This run uses the IHP SG13G2 PDK with a modified .lib file. The gates' delay, capacitance and power values were changed, so the results differ from those of the original IHP SG13G2. The other PDK files (.lef, .gds, wire RC) are unchanged.

==> config.mk <==
export PLATFORM = ihp-sg13g2
export DESIGN_NAME = prog_loader
export DESIGN_NICKNAME = d
export VERILOG_FILES = /design/src/rtl/prog_loader.sv
export SDC_FILE = /design/constraint.sdc
export NUM_CORES = 1
export LEC_CHECK = 0
export ABC_AREA = 1
export BUFFER_PORTS_ARGS = -buffer_cell sg13g2_buf_2
export CAP_MARGIN = 30
export CORE_MARGIN = 24
export CORE_UTILIZATION = 35
export CTS_BUF_LIST = sg13g2_buf_16
export DETAILED_ROUTE_END_ITERATION = 8
export LIB_FILES = /design/modified/sg13g2_stdcell_typ_1p20V_25C.lib
export SLEW_MARGIN = 40
export SYNTH_ARGS = -nofsm -noshare
export SYNTH_HDL_FRONTEND = slang
export SYNTH_SLANG_ARGS = --single-unit
==> constraint.sdc <==
create_clock -name clock -period 4 [get_ports clock]
set_clock_uncertainty 0.05 [all_clocks]
set_input_delay 0.8 -clock clock [delete_from_list [all_inputs] [get_ports clock]]
set_output_delay 0.8 -clock clock [all_outputs]
set_load 0.01 [all_outputs]
==> src/rtl/prog_loader.sv <==
// Boot-time program loader: assembles big-endian 16-bit words from a byte stream
// and writes them to program memory from address 0. Optional LOADER_CHECKSUM_EN adds an XOR checksum byte.
module prog_loader #(
  parameter int size       = 'h1000,
  parameter int addr_width = $clog2(size),
  parameter int data_width = 16
) (
  input  logic                  clock,
  input  logic                  reset,
  input  logic [7:0]            rx_data,
  input  logic                  rx_valid,
  output logic [addr_width-1:0] wr_address,
  output logic [data_width-1:0] wr_data,
  output logic                  wr_en,
  output logic                  cpu_reset,
  output logic                  done,
  output logic                  error
);

  localparam logic [7:0]  MAGIC  = 8'hA5;
  localparam logic [16:0] SIZE_N = 17'(size);

`ifdef LOADER_CHECKSUM_EN
  typedef enum logic [2:0] {IDLE, LEN_HI, LEN_LO, DATA_HI, DATA_LO, CHECK, DONE, ERROR} state_t;
  localparam state_t FINAL_ST = CHECK;
`else
  typedef enum logic [2:0] {IDLE, LEN_HI, LEN_LO, DATA_HI, DATA_LO, DONE, ERROR} state_t;
  localparam state_t FINAL_ST = DONE;
`endif

  state_t                state, state_n;
  logic [15:0]           len, len_n, len_rx;
  logic [15:0]           cnt, cnt_n, cnt_inc;
  logic [7:0]            hi, hi_n;
  logic [addr_width-1:0] addr, addr_n;
  logic [addr_width-1:0] wr_address_n;
  logic [data_width-1:0] wr_data_n;
  logic                  wr_en_n;
  logic                  start;
`ifdef LOADER_CHECKSUM_EN
  logic [7:0]            csum, csum_n;
  logic                  acc;
`endif

  always_ff @(posedge clock or posedge reset) begin
    if (reset) begin
      state      <= IDLE;
      len        <= '0;
      cnt        <= '0;
      hi         <= '0;
      addr       <= '0;
      wr_address <= '0;
      wr_data    <= '0;
      wr_en      <= 1'b0;
      cpu_reset  <= 1'b1;
      done       <= 1'b0;
      error      <= 1'b0;
`ifdef LOADER_CHECKSUM_EN
      csum       <= '0;
`endif
    end else begin
      state      <= state_n;
      len        <= len_n;
      cnt        <= cnt_n;
      hi         <= hi_n;
      addr       <= addr_n;
      wr_address <= wr_address_n;
      wr_data    <= wr_data_n;
      wr_en      <= wr_en_n;
      // Status flags are registered images of the next state.
      cpu_reset  <= (state_n != DONE);
      done       <= (state_n == DONE);
      error      <= (state_n == ERROR);
`ifdef LOADER_CHECKSUM_EN
      csum       <= csum_n;
`endif
    end
  end

  always_comb begin
    state_n      = state;
    len_n        = len;
    cnt_n        = cnt;
    hi_n         = hi;
    addr_n       = addr;
    wr_address_n = wr_address;
    wr_data_n    = wr_data;
    wr_en_n      = 1'b0;
    start        = 1'b0;
    len_rx       = {len[15:8], rx_data};
    cnt_inc      = cnt + 16'd1;
`ifdef LOADER_CHECKSUM_EN
    csum_n       = csum;
    acc          = 1'b0;
`endif

    if (rx_valid) begin
      case (state)
        IDLE: start = (rx_data == MAGIC);
        LEN_HI: begin
          len_n   = {rx_data, 8'h00};
          state_n = LEN_LO;
`ifdef LOADER_CHECKSUM_EN
          acc     = 1'b1;
`endif
        end
        LEN_LO: begin
          len_n = len_rx;
          if ({1'b0, len_rx} > SIZE_N) state_n = ERROR;
          else if (len_rx == 16'd0)    state_n = FINAL_ST;
          else                         state_n = DATA_HI;
`ifdef LOADER_CHECKSUM_EN
          acc   = 1'b1;
`endif
        end
        DATA_HI: begin
          hi_n    = rx_data;
          state_n = DATA_LO;
`ifdef LOADER_CHECKSUM_EN
          acc     = 1'b1;
`endif
        end
        DATA_LO: begin
          wr_en_n      = 1'b1;
          wr_address_n = addr;
          wr_data_n    = data_width'({hi, rx_data});
          addr_n       = addr + addr_width'(1);
          cnt_n        = cnt_inc;
          state_n      = (cnt_inc == len) ? FINAL_ST : DATA_HI;
`ifdef LOADER_CHECKSUM_EN
          acc          = 1'b1;
`endif
        end
`ifdef LOADER_CHECKSUM_EN
        CHECK: state_n = (rx_data == csum) ? DONE : ERROR;
`endif
        ERROR:   start = (rx_data == MAGIC);
        default: ;
      endcase
    end

`ifdef LOADER_CHECKSUM_EN
    if (acc) csum_n = csum ^ rx_data;
`endif

    if (start) begin
      state_n = LEN_HI;
      addr_n  = '0;
      cnt_n   = '0;
`ifdef LOADER_CHECKSUM_EN
      csum_n  = '0;
`endif
    end
  end

endmodule

==> ihp-sg13g2_excerpts/config.mk <==
# From ihp-sg13g2/config.mk (excerpt)
# A value set with ?= is a default, which the design's own settings replace.
export DONT_USE_CELLS += \
sg13g2_lgcp_1 \
sg13g2_sighold \
sg13g2_slgcp_1 \
sg13g2_dfrbp_2
export CORE_MARGIN ?= 17.5
export PLACE_DENSITY ?= 0.65
export MIN_ROUTING_LAYER    ?= Metal2
export MAX_ROUTING_LAYER    ?= Metal5
==> ihp-sg13g2_excerpts/tech.lef <==
# From ihp-sg13g2/lef/sg13g2_tech.lef (excerpt)
LAYER Metal1
  TYPE ROUTING ;
  DIRECTION HORIZONTAL ;
  PITCH 0.42 ;
  WIDTH 0.16 ;
END Metal1
LAYER Metal2
  TYPE ROUTING ;
  DIRECTION VERTICAL ;
  PITCH 0.48 ;
  WIDTH 0.20 ;
END Metal2
LAYER Metal3
  TYPE ROUTING ;
  DIRECTION HORIZONTAL ;
  PITCH 0.42 ;
  WIDTH 0.20 ;
END Metal3
LAYER Metal4
  TYPE ROUTING ;
  DIRECTION VERTICAL ;
  PITCH 0.48 ;
  WIDTH 0.20 ;
END Metal4
LAYER Metal5
  TYPE ROUTING ;
  DIRECTION HORIZONTAL ;
  PITCH 0.42 ;
  WIDTH 0.20 ;
END Metal5
# From ihp-sg13g2/lef/sg13g2_stdcell.lef (excerpt)
SITE CoreSite
  CLASS CORE ;
  SIZE 0.48 BY 3.78 ;
END CoreSite
==> ihp-sg13g2_excerpts/setRC.tcl <==
# From ihp-sg13g2/setRC.tcl (excerpt)
# Resistance in kohm and capacitance in pF, per um of wire. Final timing uses extracted values instead.
set_layer_rc -layer Metal2 -resistance 2.53519E-03 -capacitance 1.69121E-04
set_layer_rc -layer Metal3 -resistance 1.54329E-03 -capacitance 1.82832E-04
set_layer_rc -layer Metal4 -resistance 6.31424E-04 -capacitance 1.66454E-04
set_layer_rc -layer Metal5 -resistance 6.84051E-04 -capacitance 8.57431E-05
set_wire_rc -signal -resistance 2.07259E-03 -capacitance 1.73072E-04
set_wire_rc -clock -resistance 2.48603E-03 -capacitance 1.44812E-04
==> ihp-sg13g2_excerpts/modified/cells.lib <==
/* modified .lib: these are not the original PDK's values */
/* An excerpt, not the whole library; the values are the modified ones that the flow read. Cells:
   for some kinds of gate, the type with the most instances after synthesis (run 1). It also covers
   part of the worst setup path after layout (run 1). Some of that path's arcs have their delay
   table, with only the index points near the path's slews and loads. Further tables are examples,
   with their first few index points only. Other cells, attributes and tables are omitted. */
/* /design/modified/sg13g2_stdcell_typ_1p20V_25C.lib (modified) */
library (sg13g2_stdcell_typ_1p20V_25C) {
  delay_model : table_lookup;
  capacitive_load_unit (1,pf);
  leakage_power_unit : "1pW";
  time_unit : "1ns";
  voltage_unit : "1V";
  input_threshold_pct_fall : 50;
  input_threshold_pct_rise : 50;
  nom_voltage : 1.2;
  output_threshold_pct_fall : 50;
  output_threshold_pct_rise : 50;
  slew_lower_threshold_pct_fall : 20;
  slew_lower_threshold_pct_rise : 20;
  slew_upper_threshold_pct_fall : 80;
  slew_upper_threshold_pct_rise : 80;
  power_lut_template (POWER_7x7ds1) {
    variable_1 : input_transition_time;
    variable_2 : total_output_net_capacitance;
  }
  lu_table_template (TIMING_DELAY_7x7ds1) {
    variable_1 : input_net_transition;
    variable_2 : total_output_net_capacitance;
  }
  power_lut_template (passive_POWER_7x1ds1) {
    variable_1 : input_transition_time;
  }
  cell (sg13g2_a21oi_1) {
    area : 9.072;
    cell_leakage_power : 64.1071;
    pin (Y) {
      direction : "output";
      function : "!((A1*A2)+B1)";
      max_capacitance : 0.3;
      timing () {
        related_pin : "A1";
        timing_sense : negative_unate;
        timing_type : combinational;
        cell_rise (TIMING_DELAY_7x7ds1) {
          index_1 ("0.0966, 0.174, 0.3294");
          index_2 ("0.001, 0.0234, 0.039");
          values ( \
            "0.0588447, 0.171041, 0.244311", \
            "0.0702566, 0.193146, 0.267349", \
            "0.0844352, 0.232129, 0.3112" \
          );
        }
      }
    }
    pin (A1) {
      direction : "input";
      capacitance : 0.00271253;
    }
    pin (A2) {
      direction : "input";
      capacitance : 0.00274454;
    }
    pin (B1) {
      direction : "input";
      capacitance : 0.00259046;
    }
  }
  cell (sg13g2_buf_1) {
    area : 7.2576;
    cell_leakage_power : 90.4599;
    pin (X) {
      direction : "output";
      function : "A";
      max_capacitance : 0.3;
    }
    pin (A) {
      direction : "input";
      capacitance : 0.00187861;
    }
  }
  cell (sg13g2_buf_2) {
    area : 9.072;
    pin (X) {
      direction : "output";
      function : "A";
      max_capacitance : 0.6;
      timing () {
        related_pin : "A";
        timing_sense : positive_unate;
        timing_type : combinational;
        cell_rise (TIMING_DELAY_7x7ds1) {
          index_1 ("0.0186, 0.0966");
          index_2 ("0.001, 0.0468, 0.078");
          values ( \
            "0.0398085, 0.0896034, 0.120677", \
            "0.066391, 0.116953, 0.147992" \
          );
        }
      }
    }
    pin (A) {
      direction : "input";
      capacitance : 0.00217399;
    }
  }
  cell (sg13g2_dfrbpq_1) {
    area : 48.9888;
    cell_leakage_power : 576.883;
    pin (Q) {
      direction : "output";
      function : "IQ";
      max_capacitance : 0.3;
      timing () {
        related_pin : "CLK";
        timing_sense : non_unate;
        timing_type : rising_edge;
        cell_rise (TIMING_DELAY_7x7ds1) {
          index_1 ("0.0186, 0.0966");
          index_2 ("0.001, 0.0234, 0.039");
          values ( \
            "0.171943, 0.243712, 0.291359", \
            "0.213271, 0.285672, 0.333447" \
          );
        }
      }
    }
    pin (CLK) {
      direction : "input";
      capacitance : 0.00276968;
      internal_power () {
        rise_power (passive_POWER_7x1ds1) {
          index_1 ("0.0186, 0.0966, 0.174");
          values ( \
            "0.0102735, 0.00991427, 0.00993882" \
          );
        }
      }
    }
    pin (D) {
      direction : "input";
      capacitance : 0.00141962;
    }
    pin (RESET_B) {
      direction : "input";
      capacitance : 0.00508666;
    }
    ff (IQ,IQN) {
      clear : "RESET_B'";
      clocked_on : "CLK";
      next_state : "D";
    }
  }
  cell (sg13g2_inv_1) {
    area : 5.4432;
    cell_leakage_power : 56.0728;
    pin (Y) {
      direction : "output";
      function : "!(A)";
      max_capacitance : 0.3;
      timing () {
        related_pin : "A";
        timing_sense : negative_unate;
        timing_type : combinational;
        cell_rise (TIMING_DELAY_7x7ds1) {
          index_1 ("0.0186, 0.0966, 0.174");
          index_2 ("0.001, 0.0234, 0.039, 0.0648");
          values ( \
            "0.0164518, 0.0679175, 0.10251, 0.159612", \
            "0.0318667, 0.101903, 0.137874, 0.195161", \
            "0.0395674, 0.128824, 0.16899, 0.228762" \
          );
        }
      }
    }
    pin (A) {
      direction : "input";
      capacitance : 0.00226529;
    }
  }
  cell (sg13g2_mux2_1) {
    area : 18.144;
    cell_leakage_power : 229.095;
    pin (X) {
      direction : "output";
      function : "(!S*A0)+(S*A1)";
      max_capacitance : 0.3;
      timing () {
        related_pin : "A0";
        timing_sense : positive_unate;
        timing_type : combinational;
        cell_rise (TIMING_DELAY_7x7ds1) {
          index_1 ("0.0186, 0.0966, 0.174");
          index_2 ("0.001, 0.0234");
          values ( \
            "0.100314, 0.189982", \
            "0.145406, 0.235497", \
            "0.176091, 0.267316" \
          );
        }
      }
    }
    pin (A0) {
      direction : "input";
      capacitance : 0.00250249;
    }
    pin (A1) {
      direction : "input";
      capacitance : 0.00259615;
    }
    pin (S) {
      direction : "input";
      capacitance : 0.00454528;
    }
  }
  cell (sg13g2_nand2_1) {
    area : 7.2576;
    cell_leakage_power : 60.9342;
    pin (Y) {
      direction : "output";
      function : "!(A*B)";
      max_capacitance : 0.3;
      timing () {
        related_pin : "A";
        timing_sense : negative_unate;
        timing_type : combinational;
        cell_fall (TIMING_DELAY_7x7ds1) {
          index_1 ("0.0186, 0.0966, 0.174");
          index_2 ("0.001, 0.0234, 0.039");
          values ( \
            "0.0283403, 0.116693, 0.17661", \
            "0.0497553, 0.155663, 0.216366", \
            "0.0618263, 0.189126, 0.253979" \
          );
        }
      }
      timing () {
        related_pin : "B";
        timing_sense : negative_unate;
        timing_type : combinational;
        cell_fall (TIMING_DELAY_7x7ds1) {
          index_1 ("0.0186, 0.0966");
          index_2 ("0.001, 0.0234, 0.039");
          values ( \
            "0.0329572, 0.120485, 0.180347", \
            "0.0561127, 0.155156, 0.215756" \
          );
        }
      }
      internal_power () {
        related_pin : "B";
        rise_power (POWER_7x7ds1) {
          index_1 ("0.0186, 0.0966");
          index_2 ("0.001, 0.0234, 0.039");
          values ( \
            "0.00220587, 0.00237271, 0.0023448", \
            "0.00203336, 0.00221878, 0.00222465" \
          );
        }
      }
    }
    pin (A) {
      direction : "input";
      capacitance : 0.00282821;
    }
    pin (B) {
      direction : "input";
      capacitance : 0.00291856;
    }
  }
  cell (sg13g2_nand3_1) {
    area : 9.072;
    pin (Y) {
      direction : "output";
      function : "!(A*B*C)";
      max_capacitance : 0.3;
      timing () {
        related_pin : "A";
        timing_sense : negative_unate;
        timing_type : combinational;
        cell_fall (TIMING_DELAY_7x7ds1) {
          index_1 ("0.0966, 0.174, 0.3294");
          index_2 ("0.001, 0.0234");
          values ( \
            "0.0652554, 0.204056", \
            "0.0804952, 0.237189", \
            "0.101657, 0.292535" \
          );
        }
      }
    }
    pin (A) {
      direction : "input";
      capacitance : 0.00282217;
    }
    pin (B) {
      direction : "input";
      capacitance : 0.0029493;
    }
    pin (C) {
      direction : "input";
      capacitance : 0.00291959;
    }
  }
  cell (sg13g2_nor2_1) {
    area : 7.2576;
    cell_leakage_power : 77.1189;
    pin (Y) {
      direction : "output";
      function : "!(A+B)";
      max_capacitance : 0.3;
      timing () {
        related_pin : "B";
        timing_sense : negative_unate;
        timing_type : combinational;
        cell_rise (TIMING_DELAY_7x7ds1) {
          index_1 ("0.0186, 0.0966");
          index_2 ("0.001, 0.0234");
          values ( \
            "0.0471401, 0.223286", \
            "0.0775633, 0.27024" \
          );
        }
      }
    }
    pin (A) {
      direction : "input";
      capacitance : 0.00206766;
    }
    pin (B) {
      direction : "input";
      capacitance : 0.00198496;
    }
  }
  cell (sg13g2_o21ai_1) {
    area : 9.072;
    cell_leakage_power : 120.308;
    pin (Y) {
      direction : "output";
      function : "!((A1+A2)*B1)";
      max_capacitance : 0.3;
      timing () {
        related_pin : "A1";
        timing_sense : negative_unate;
        timing_type : combinational;
        cell_rise (TIMING_DELAY_7x7ds1) {
          index_1 ("0.0186, 0.0966, 0.174");
          index_2 ("0.001, 0.0234");
          values ( \
            "0.0795414, 0.266116", \
            "0.113464, 0.304678", \
            "0.135522, 0.33768" \
          );
        }
      }
      internal_power () {
        related_pin : "B1";
        rise_power (POWER_7x7ds1) {
          index_1 ("0.0186, 0.0966, 0.174");
          index_2 ("0.001, 0.0234, 0.039");
          values ( \
            "0.00193328, 0.00251954, 0.00251084", \
            "0.0017582, 0.0022501, 0.00229459", \
            "0.00192746, 0.00208497, 0.00224063" \
          );
        }
      }
    }
    pin (A1) {
      direction : "input";
      capacitance : 0.00252866;
    }
    pin (A2) {
      direction : "input";
      capacitance : 0.00250545;
    }
    pin (B1) {
      direction : "input";
      capacitance : 0.00240722;
    }
  }
  cell (sg13g2_or4_1) {
    area : 14.5152;
    cell_leakage_power : 127.832;
    pin (X) {
      direction : "output";
      function : "(A+B+C+D)";
      max_capacitance : 0.3;
      timing () {
        related_pin : "A";
        timing_sense : positive_unate;
        timing_type : combinational;
        cell_rise (TIMING_DELAY_7x7ds1) {
          index_1 ("0.0186, 0.0966");
          index_2 ("0.001, 0.0234");
          values ( \
            "0.0884905, 0.17972", \
            "0.144925, 0.235955" \
          );
        }
      }
    }
    pin (A) {
      direction : "input";
      capacitance : 0.00238082;
    }
    pin (B) {
      direction : "input";
      capacitance : 0.00229738;
    }
    pin (C) {
      direction : "input";
      capacitance : 0.00226724;
    }
    pin (D) {
      direction : "input";
      capacitance : 0.00219171;
    }
  }
  cell (sg13g2_xnor2_1) {
    area : 14.5152;
    cell_leakage_power : 220.087;
    pin (Y) {
      direction : "output";
      function : "!(A^B)";
      max_capacitance : 0.3;
      timing () {
        related_pin : "A";
        timing_sense : non_unate;
        timing_type : combinational;
        cell_rise (TIMING_DELAY_7x7ds1) {
          index_1 ("0.0186, 0.0966");
          index_2 ("0.001, 0.0234");
          values ( \
            "0.069627, 0.238611", \
            "0.10488, 0.279786" \
          );
        }
      }
    }
    pin (A) {
      direction : "input";
      capacitance : 0.00460987;
    }
    pin (B) {
      direction : "input";
      capacitance : 0.00417241;
    }
  }
}
The following results are with the modified .lib, not the original.
---- Cells and area after synthesis (run 1), for the excerpt's cell types ----
instances and area
  cell type                      count  area (um^2)
  nand2_1                        118    856.4
  dfrbpq_1                       87     4262.0
  inv_1                          79     430.0
  o21ai_1                        62     562.5
  nand3_1                        53     480.8
  buf_1                          17     123.4
  a21oi_1                        16     145.2
  nor2_1                         14     101.6
  mux2_1                         9      163.3
  xnor2_1                        4      58.1
  or4_1                          1      14.5
  types not in the excerpt (17)  43     495.3
  all cells                      503    7693.0

---- Worst setup path after layout (run 1), arc by arc ----
Extracted parasitics: loads include the wires, and delays are computed at the effective capacitance, not at the whole load.
start of the path
  path kind ............................... input-to-reg
  arrival at the input port ............... 0.8000 ns
arc by arc
  cell type  arc      transitions   wire delay to the input (ns)  input slew (ns)  load (pF)  cell delay (ns)  arrival at the output (ns)
  buf_2      A -> X   rise -> rise  0.0001                        0.0002           0.0257     0.0601           0.8602
  nand2_1    B -> Y   rise -> fall  0.0004                        0.0435           0.0108     0.0802           0.9408
  nor2_1     B -> Y   fall -> rise  0.0001                        0.0680           0.0114     0.1530           1.0939
  nand2_1    A -> Y   rise -> fall  0.0001                        0.1519           0.0288     0.2012           1.2952
  inv_1      A -> Y   fall -> rise  0.0003                        0.1723           0.0347     0.1569           1.4524
  nand2_1    A -> Y   rise -> fall  0.0005                        0.1324           0.0110     0.1071           1.5600
  nor2_1     B -> Y   fall -> rise  0.0001                        0.0846           0.0093     0.1432           1.7033
  nand2_1    A -> Y   rise -> fall  0.0001                        0.1377           0.0062     0.0831           1.7865
  inv_1      A -> Y   fall -> rise  0.0000                        0.0610           0.0069     0.0410           1.8275
  nand2_1    A -> Y   rise -> fall  0.0000                        0.0339           0.0064     0.0546           1.8822
  nor2_1     B -> Y   fall -> rise  0.0000                        0.0461           0.0075     0.1105           1.9927
  nand3_1    A -> Y   rise -> fall  0.0001                        0.1077           0.0098     0.1227           2.1155
  a21oi_1    A1 -> Y  fall -> rise  0.0001                        0.1047           0.0034     0.0723           2.1879
  nand2_1    A -> Y   rise -> fall  0.0000                        0.0529           0.0029     0.0460           2.2339
  inv_1      A -> Y   fall -> rise  0.0000                        0.0329           0.0025     0.0230           2.2569
at the end point
  arrival ................................. 2.2569 ns
  required time ........................... 3.9580 ns
  path slack .............................. 1.7011 ns

The following results are with the modified .lib, not the original.
==> impl_metrics.json, run 1 <==
{
  "outcome": "complete, but fails checks",
  "failed_checks": "fanout limit",
  "path_buf_inv": 4,
  "grt_max_degree": 17,
  "seqPwrFrac": 0.549,
  "wl_metal2_um": 7746,
  "required_ns": 3.96,
  "ys_seq_area_frac": 0.5540,
  "dp.cells": 558,
  "p_leak_nw": 545.4,
  "core_sq_um": 21240,
  "netlist_top_cells_count": "nand2_1 (118), dfrbpq_1 (87), inv_1 (79)",
  "path_clk_slew_ns": 0.02,
  "post_cts_resize_count": 0,
  "cts_tree": "built",
  "drv_fanout": 1,
  "power_frac_comb": 0.224,
  "cp_cell_sequence": "buf_2 > nand2_1 > nor2_1 > nand2_1 > inv_1 > nand2_1 > nor2_1 > nand2_1 > inv_1 > nand2_1 > nor2_1 > nand3_1 > a21oi_1 > nand2_1 > inv_1",
  "antenna_found_initial": 0,
  "first_global_vias": 3545,
  "synth_most_common_cell": "nand2_1",
  "drive_gt1_frac": 0.1250,
  "cp_top_family": "simple AND/OR/NAND/NOR gates",
  "die_x_um": 196.3,
  "ios": 43,
  "grt_pass1_wl_um": 22460,
  "num_tap_cells": 0,
  "gp_congestion": 0.4860,
  "wl_metal4_um": 436,
  "ant_nets": 0,
  "worstPathArrival_ns": 2.26,
  "dr.max_layer_used": "Metal5",
  "die_h_um": 196.3,
  "internal-power_w": 0.002294,
  "switching_share": 0.2542,
  "setup_viol": 0,
  "finalSetupTns_ns": 0,
  "max_stage_delay_ns": 0.20,
  "synth_ff_type": "dfrbpq_1",
  "total_power_w": 0.003077,
  "crit_type": "in -> reg",
  "slew_viol_final": 0,
  "post-cts-setup-buffers": 0,
  "power_density_nw_per_um2": 344.7,
  "design_area_sq_um": 8927,
  "initial_core_util": 0.3623,
  "yosys_register_bits": 87,
  "clkPwrFrac": 0.227,
  "place_hpwl_um": 10930,
  "synth.avg_cell_area_sq_um": 15.29,
  "vias": 3453,
  "hold_buffers": 0,
  "cts.sinks": 87,
  "maxCapViolations": 0,
  "slowest_stage": "nand2_1",
  "period_needed_ns": 2.299,
  "tightest_slew_ns": 0.4107,
  "ys_types": 28,
  "cts_htree_levels": 4,
  "hold_class": "reg -> reg",
  "fill_cells": 1312,
  "drc": 0,
  "metal3RoutedLength_um": 5759,
  "track_usage": 0.05027,
  "p_switching_w": 0.0007820,
  "synth_area_sq_um": 7693,
  "routedWlPerCell_um": 23.94,
  "antenna_cells": 0,
  "firstDrtPassIters": 4,
  "ir_worst_vdd_mv": 5.667,
  "hold_viol": 0,
  "start_kind": "primary input",
  "crit_top_cell": "nand2_1",
  "drt-vias-per-instance": 5.913,
  "rsz0062_at_grt": "false",
  "numCtsBuffers": 17,
  "netlist_instances": 503,
  "core.rowCount": 38,
  "fin_hold_ws_ns": 0.2577,
  "yosys.area.top_type_share": 0.5540,
  "synth_nets": 514,
  "postPlaceCellArea_sq_um": 8107,
  "synthToLayoutAreaGrowth_pct": 16.04,
  "max_freq_mhz": 435.0,
  "crit_path_end_kind": "flop",
  "clockBufferDepth": 2,
  "relSlewSlack": 0.8362,
  "io_buffers": 42,
  "die_area_sq_um": 38520,
  "insertion_delay_ns": 0.13,
  "cts-root-buf": "buf_16",
  "initialDrtViolationCount": 203,
  "fin_crit_sh": 0.5747,
  "crit_fanout": 8,
  "fin_nets": 588,
  "synthTopCellsByArea": "dfrbpq_1 (55%), nand2_1 (11%), o21ai_1 (7.3%)",
  "yosysTopAreaCell": "dfrbpq_1",
  "grt-ovfl-total": 0,
  "drt_wl_total_um": 13980,
  "yosysWarnings": 1,
  "fin_cells": 584
}
==> layout by cell type (no fill, tap or decap) <==
master	n
nor4_1	5
buf_16	17
a22oi_1	1
nor2b_1	1
xnor2_1	4
nor2_1	14
nor3_1	3
nand4_1	7
or2_1	1
inv_2	5
buf_1	33
a21oi_1	16
o21ai_1	62
nand3b_1	2
mux2_1	9
nor2_2	2
dfrbpq_1	87
nand3_1	53
or4_1	1
nand2_1	118
a21o_1	1
nand2_2	4
a21oi_2	1
buf_2	42
nand2b_1	5
nor2b_2	2
inv_1	88
==> kinds of logic after synthesis <==
family / after synthesis / share of synthesized area
mux: 9 / 0.02123
compound gates: 81 / 0.09693
buf+inv: 104 / 0.08750
xor+xnor: 4 / 0.007547
flops: 87 / 0.5540
simple gates: 218 / 0.2328
==> final timing paths <==
kind	depth (start not counted)	to	slack [ns]	startpoint
worst max-delay path	15	addr[7]$_DFFE_PP0P_	1.70	rx_valid
worst min-delay path	2	wr_data[2]$_DFFE_PP0P_	0.26	wr_data[2]$_DFFE_PP0P_
worst max register to register	18	error$_DFF_PP0_	1.74	cnt[0]$_DFFE_PP0P_
worst min register to register	2	wr_data[2]$_DFFE_PP0P_	0.26	wr_data[2]$_DFFE_PP0P_
max in group asynchronous	6	wr_data[10]$_DFFE_PP0P_	2.39	reset
min in group asynchronous	2	cnt[14]$_DFFE_PP0P_	0.89	reset
==> sequential cells by signal (all words and copies together), names as in the netlist <==
name and cells:
len 16, wr_data 16, hi 8, wr_address 12, done 1, wr_en 1, state 3, cnt 16
error 1, addr 12, cpu_reset 1
==> worst reg2reg max path, delay by kind of cell, from the launching register on <==
kind,cells,stage delay [ns]
flip-flops,1,0.25
buffers and inverters,5,0.19
AND/OR/NAND/NOR,13,1.64
==> per-layer routing <==
| layer | track usage | vias up |
|---|---|---|
| Metal5 | 0 | - |
| Metal4 | 0 | 3 |
| Metal3 | 0.07384 | 71 |
| Metal1 | - | 1840 |
| Metal2 | 0.1340 | 1539 |
==> layout make-up <==
cell class	instances	area (sq um)	share of cell area
Clock buffer	17	771.1	0.08638
Clock inverter	9	48.99	0.005488
Inverter	84	466.3	0.05224
Multi-Input combinational cell	312	2758	0.3089
Sequential cell	87	4262	0.4774
Timing Repair Buffer	75	620.5	0.06951
==> power by group through the flow <==
stage | logic (W) | clock network (W) | registers, W
3_5_place_dp | 0.000697 | 0 | 0.00169
4_1_cts | 0.000704 | 0.000716 | 0.00169
6_report | 0.000689 | 0.000700 | 0.00169
3_3_place_gp | 0.000683 | 0 | 0.00169
5_1_grt | 0.000793 | 0.000751 | 0.00172
2_1_floorplan | 0.000473 | 0 | 0.00169
==> through the flow <==
| step | worst slack (ns) | utilization |
|---|---|---|
| after detailed placement | 1.636 | 0.3818 |
| after floorplan | 1.687 | - |
| after global routing | 1.514 | 0.4204 |
| final | 1.701 | 0.4204 |
| after CTS | 1.736 | 0.4204 |
| after global placement | 1.748 | 0.3818 |
Power figures use the tool's default switching activity.
==> run 2: changes to the inputs <==
- ABC_AREA: 1 -> 0
- clock period: 4 -> 2.1 ns (I/O delays scaled with it)
The following results are with the modified .lib, not the original.
==> impl_metrics.json, run 2 <==
{
  "ys_seq_area_frac": 0.5227,
  "crit_path_end_kind": "flop",
  "fin_hold_ws_ns": 0.2491,
  "ios": 43,
  "ant_nets": 0,
  "drt-vias-per-instance": 6.403,
  "num_tap_cells": 0,
  "failed_checks": "fanout limit",
  "start_kind": "flop",
  "synth-simple-area-share": 0.1731,
  "relSlewSlack": 0.8578,
  "synth-xor-area-share": 0.05341,
  "outcome": "complete, but fails checks",
  "antenna_found_initial": 0,
  "r2r_start": "cnt[5]$_DFFE_PP0P_",
  "fin_nets": 505,
  "drc": 0,
  "path_clk_slew_ns": 0.02,
  "yosysWarnings": 1,
  "io_buffers": 42,
  "ir_worst_vdd_mv": 5.238,
  "hold_buffers": 0,
  "post_cts_resize_count": 0,
  "first_global_vias": 3360,
  "die_h_um": 200.6,
  "rsz0062_at_grt": "false",
  "fin_crit_sh": 0.8429,
  "post-cts-setup-buffers": 0,
  "yosysTopAreaCell": "dfrbpq_1",
  "grt_max_degree": 17,
  "reg_top3": "cnt (16), len (16), wr_data (16)",
  "die_area_sq_um": 40250,
  "maxCapViolations": 0,
  "reg2reg_slack_ns": 0.33,
  "fill_cells": 1324,
  "place_hpwl_um": 10930,
  "crit_type": "reg -> reg",
  "crit_fanout": 8,
  "netlist_top_cells_count": "dfrbpq_1 (87), mux2_1 (46), o21ai_1 (43)",
  "r2r_cells": 6,
  "finalSetupTns_ns": 0,
  "grt_use_metal4": 0.0001112,
  "drt_wl_total_um": 14300,
  "synthMuxAreaShare": 0.1024,
  "initialDrtViolationCount": 139,
  "mostFrequentLayoutCells": "dfrbpq_1 (87), mux2_1 (46), o21ai_1 (43)",
  "tightest_slew_ns": 0.3566,
  "wl_metal2_um": 7434,
  "synth_ff_type": "dfrbpq_1",
  "firstDrtPassIters": 4,
  "cts-root-buf": "buf_16",
  "yosys_register_bits": 87,
  "grt-ovfl-total": 0,
  "synth_most_common_cell": "dfrbpq_1",
  "synth.avg_cell_area_sq_um": 18.57,
  "drive_gt1_frac": 0.1377,
  "hold_class": "reg -> reg",
  "initial_core_util": 0.3635,
  "drv_fanout": 1,
  "insertion_delay_ns": 0.14,
  "hold_depth": 1,
  "core_sq_um": 22430,
  "synth_compound_area_frac": 0.08964,
  "max_freq_mhz": 564.9,
  "setup_viol": 0,
  "track_usage": 0.04994,
  "synth_area_sq_um": 8154,
  "yosys.area.top_type_share": 0.5227,
  "synthToLayoutAreaGrowth_pct": 13.11,
  "metal3RoutedLength_um": 6549,
  "synthTopCellsByArea": "dfrbpq_1 (52%), mux2_1 (10%), o21ai_1 (4.8%)",
  "cts.sinks": 87,
  "routedWlPerCell_um": 28.55,
  "use_metal3": 0.08057,
  "gp_congestion": 0.4771,
  "slew_viol_final": 0,
  "ys_types": 35,
  "power_density_nw_per_um2": 485.1,
  "period_needed_ns": 1.770,
  "cts_tree": "built",
  "busiest_layer": "Metal2",
  "hp-start": "cnt[9]$_DFFE_PP0P_",
  "worstPathArrival_ns": 1.72,
  "numCtsBuffers": 17,
  "antenna_cells": 0,
  "vias": 3208,
  "synth_nets": 450,
  "synth_comb_area_leader": "simple AND/OR/NAND/NOR gates",
  "grt_pass1_wl_um": 22740,
  "p_leak_nw": 587.9,
  "metal2_usage": 0.1237,
  "die_x_um": 200.6,
  "wl_metal4_um": 319,
  "hold_viol": 0,
  "required_ns": 2.05,
  "core.rowCount": 39,
  "cts_htree_levels": 4,
  "netlist_instances": 439,
  "r2r-end": "cpu_reset$_DFF_PP1_",
  "clockBufferDepth": 2,
  "final_common_cell": "dfrbpq_1",
  "holdPathEnd": "cnt[9]$_DFFE_PP0P_"
}
## run 2: where the power goes
group	internal, W	switching (W)
clock network	0.000845	0.000486
logic	0.000241	0.000249
registers	0.00251	0.000145
## run 2: layout make-up
cell class,instances,area (sq um),area share
Clock buffer,17,771.1,0.08361
Timing Repair Buffer,82,671.3,0.07279
Clock inverter,9,48.99,0.005312
Multi-Input combinational cell,296,3413,0.3701
Sequential cell,87,4262,0.4621
Inverter,10,56.25,0.006099
## run 2: critical path, stage by stage (launching register included)
cell	delay (ns)
dfrbpq_1	0.27
nand4_1	0.24
nor3_1	0.33
xnor2_1	0.19
nor4_2	0.29
nand4_1	0.18
a21oi_1	0.08
## run 2: how the worst max path moves through the flow
stage | slack [ns] | startpoint | cells after the start | to
2_1_floorplan | 0.17 | reset | 1 | addr[0]$_DFFE_PP0P_
3_3_place_gp | 0.39 | cnt[5]$_DFFE_PP0P_ | 6 | cpu_reset$_DFF_PP1_
3_5_place_dp | 0.37 | cnt[5]$_DFFE_PP0P_ | 6 | done$_DFF_PP0_
4_1_cts | 0.35 | cnt[5]$_DFFE_PP0P_ | 6 | done$_DFF_PP0_
5_1_grt | 0.19 | cnt[5]$_DFFE_PP0P_ | 6 | state[2]$_DFF_PP0_
6_report | 0.33 | cnt[5]$_DFFE_PP0P_ | 6 | cpu_reset$_DFF_PP1_
## run 2: stage by stage
| stage | instances | instance area [sq um] | setup slack [ns] | util | power, W |
|---|---|---|---|---|---|
| 2_1_floorplan | 439 | 8154 | 0.1667 | - | 0.002961 |
| 3_3_place_gp | 475 | 8402 | 0.3857 | 0.3746 | 0.003147 |
| 3_5_place_dp | 475 | 8402 | 0.3677 | 0.3746 | 0.003167 |
| 4_1_cts | 501 | 9223 | 0.3531 | 0.4111 | 0.004523 |
| 5_1_grt | 501 | 9223 | 0.1889 | 0.4111 | 0.004666 |
| 6_report | 501 | 9223 | 0.3298 | 0.4111 | 0.004473 |
## run 2: per-layer routing
layer   vias up  share of wire
Metal5        -              0
Metal4        0          0.022
Metal3       54           0.46
Metal2     1448           0.52
Metal1     1706              -
## run 2: cells by family after synthesis
family | after synthesis
flops | 87
xor+xnor | 30
compound gates | 74
buf+inv | 56
simple gates | 146
mux | 46
==> run 3: changes to the inputs <==
- ABC_AREA: 0 -> 1
- clock period: 2.1 -> 1.5 ns (I/O delays scaled with it)
The following results are with the modified .lib, not the original.
==> impl_metrics.json, run 3 (synthesis results as in run 1) <==
{
  "drv_fanout": 1,
  "period_needed_ns": 1.839,
  "crit_path_end_kind": "flop",
  "ant_nets": 0,
  "fin_hold_ws_ns": 0.2553,
  "die_x_um": 196.3,
  "r2r_cells": 23,
  "insertion_delay_ns": 0.13,
  "crit_type": "reg -> reg",
  "cp_cell_sequence": "nand3_1 > buf_1 > inv_2 > nand4_1 > buf_2 > inv_2 > nand4_1 > inv_1 > nand4_1 > buf_1 > inv_1 > nand3_1 > buf_2 > nand2_1 > nand2_1 > xnor2_1 > nand3_1 > buf_2 > buf_1 > nand2_1 > a21oi_1 > nand2_2 > inv_2",
  "firstDrtPassIters": 4,
  "tightest_slew_ns": 0.1883,
  "antenna_cells": 0,
  "r2r-end": "error$_DFF_PP0_",
  "fill_cells": 1287,
  "hold_class": "reg -> reg",
  "metal3RoutedLength_um": 5971,
  "final_core_util": 0.4533,
  "worst_slack_ns": -0.3394,
  "max_freq_mhz": 543.7,
  "p_leak_nw": 524.5,
  "slowest_stage": "dfrbpq_1",
  "num_tap_cells": 0,
  "hold_viol": 0,
  "slew_viol_final": 0,
  "outcome": "complete, but fails checks",
  "routedWlPerCell_um": 22.17,
  "mostFrequentLayoutCells": "nand2_1 (107), buf_1 (104), dfrbpq_1 (86)",
  "drc": 0,
  "crit_fanout": 3,
  "r2r_start": "cnt[1]$_DFFE_PP0P_",
  "required_ns": 1.46,
  "path_clk_slew_ns": 0.02,
  "die_area_sq_um": 38520,
  "fin_cells": 667,
  "final_common_cell": "nand2_1",
  "relSlewSlack": 0.9249,
  "antenna_found_initial": 0,
  "path_buf_inv": 11,
  "vias": 3750,
  "gp_congestion": 0.4809,
  "die_h_um": 196.3,
  "grt-ovfl-total": 0,
  "place_hpwl_um": 11630,
  "fin_crit_sh": 1.226,
  "cts_htree_levels": 4,
  "cts.sinks": 87,
  "crit_end": "error$_DFF_PP0_",
  "initialDrtViolationCount": 145,
  "ir_worst_vdd_mv": 25.00,
  "failed_checks": "fanout limit, setup timing",
  "fin_nets": 671,
  "synthToLayoutAreaGrowth_pct": 25.12,
  "drt_wl_total_um": 14790,
  "drt-vias-per-instance": 5.622,
  "grt_max_degree": 17,
  "crit_cells": 23,
  "setup_viol": 6,
  "finalSetupTns_ns": -1.567,
  "maxCapViolations": 0,
  "rsz0062_at_grt": "true",
  "power_density_nw_per_um2": 873.4,
  "cp-startpoint": "cnt[1]$_DFFE_PP0P_",
  "reg_top3": "cnt (16), len (16), wr_data (16)",
  "hp-start": "hi[3]$_DFFE_PP0P_",
  "cts-root-buf": "buf_16",
  "wl_metal2_um": 8472,
  "track_usage": 0.05218,
  "initial_core_util": 0.3623,
  "reg2reg_slack_ns": -0.34,
  "io_buffers": 42,
  "cts_tree": "built",
  "cp_top_family": "simple AND/OR/NAND/NOR gates",
  "worstPathArrival_ns": 1.80,
  "core.rowCount": 38,
  "ios": 43,
  "first_global_vias": 3824,
  "drive_gt1_frac": 0.1604,
  "clockBufferDepth": 2,
  "dp.cells": 626,
  "grt_pass1_wl_um": 23620,
  "wl_metal4_um": 343,
  "numCtsBuffers": 17,
  "max_stage_delay_ns": 0.19,
  "dr.max_layer_used": "Metal4",
  "hold_buffers": 0,
  "core_sq_um": 21240,
  "start_kind": "flop"
}
run 3: changes by cell type in the layout (fill, tap and decap cells not counted), sizes merged, moves of 14 or more:
cell / previous run / this run
mux2: 46 / 9
nand3: 18 / 53
xnor2: 18 / 4
buf: 99 / 175
nand2: 31 / 122
o21ai: 43 / 62
inv: 19 / 93
run 3: worst min-delay path by stage:
stage | endpoint | slack [ns] | cells past startpoint
5_1_grt | wr_address[10]$_DFFE_PP0P_ | 0.27 | 2
4_1_cts | wr_address[0]$_DFFE_PP0P_ | 0.26 | 1
6_report | hi[3]$_DFFE_PP0P_ | 0.26 | 2
3_5_place_dp | wr_data[0]$_DFFE_PP0P_ | 0.25 | 2
3_3_place_gp | wr_address[0]$_DFFE_PP0P_ | 0.25 | 1
2_1_floorplan | addr[3]$_DFFE_PP0P_ | 0.23 | 2
run 3: metrics by stage:
stage               total power (W)  area, sq um  worst slack (ns)
floorplan                  0.005755         7702           -0.3178
global placement           0.006466         8618           -0.2224
detailed placement         0.006539         8618           -0.3187
CTS                        0.008453         9482           -0.2617
global route               0.008910         9625           -0.4834
finish                     0.008407         9625           -0.3394
run 3: layer usage:
layer | vias to the layer above | global-route usage
Metal1 | 2011 | -
Metal3 | 68 | 0.07731
Metal5 | - | 0
Metal4 | 0 | 0
Metal2 | 1671 | 0.1382
run 3: worst reg2reg max path, delay by kind of cell (launching register included):
family | cells | stage delay [ns]
AO/OA/AOI/OAI | 1 | 0.08
XOR/XNOR | 1 | 0.13
buffers and inverters | 11 | 0.56
flip-flops | 1 | 0.19
AND/OR/NAND/NOR | 10 | 0.71
run 3: area by class of cell:
type                    instances  area [sq um]  share of cell area
repair buffers                158          1245              0.1293
inverters                      84         471.7             0.04901
clock buffers                  17         771.1             0.08011
clock inverters                 9         48.99            0.005090
flip-flops and latches         87          4264              0.4430
multi-input cells             312          2825              0.2935
run 3: power breakdown:
part	internal [W]	switching, W	total (W)
registers	0.00416	0.000316	0.00448
logic	0.000884	0.00118	0.00206
clock network	0.00118	0.000679	0.00186
run 3: what timing repair did:
item                                    in CTS  in global routing
setup buffers                                4                 11
gates resized for setup                      4                 20
endpoints found under the setup margin       5                  9
pin swaps                                    2                 16
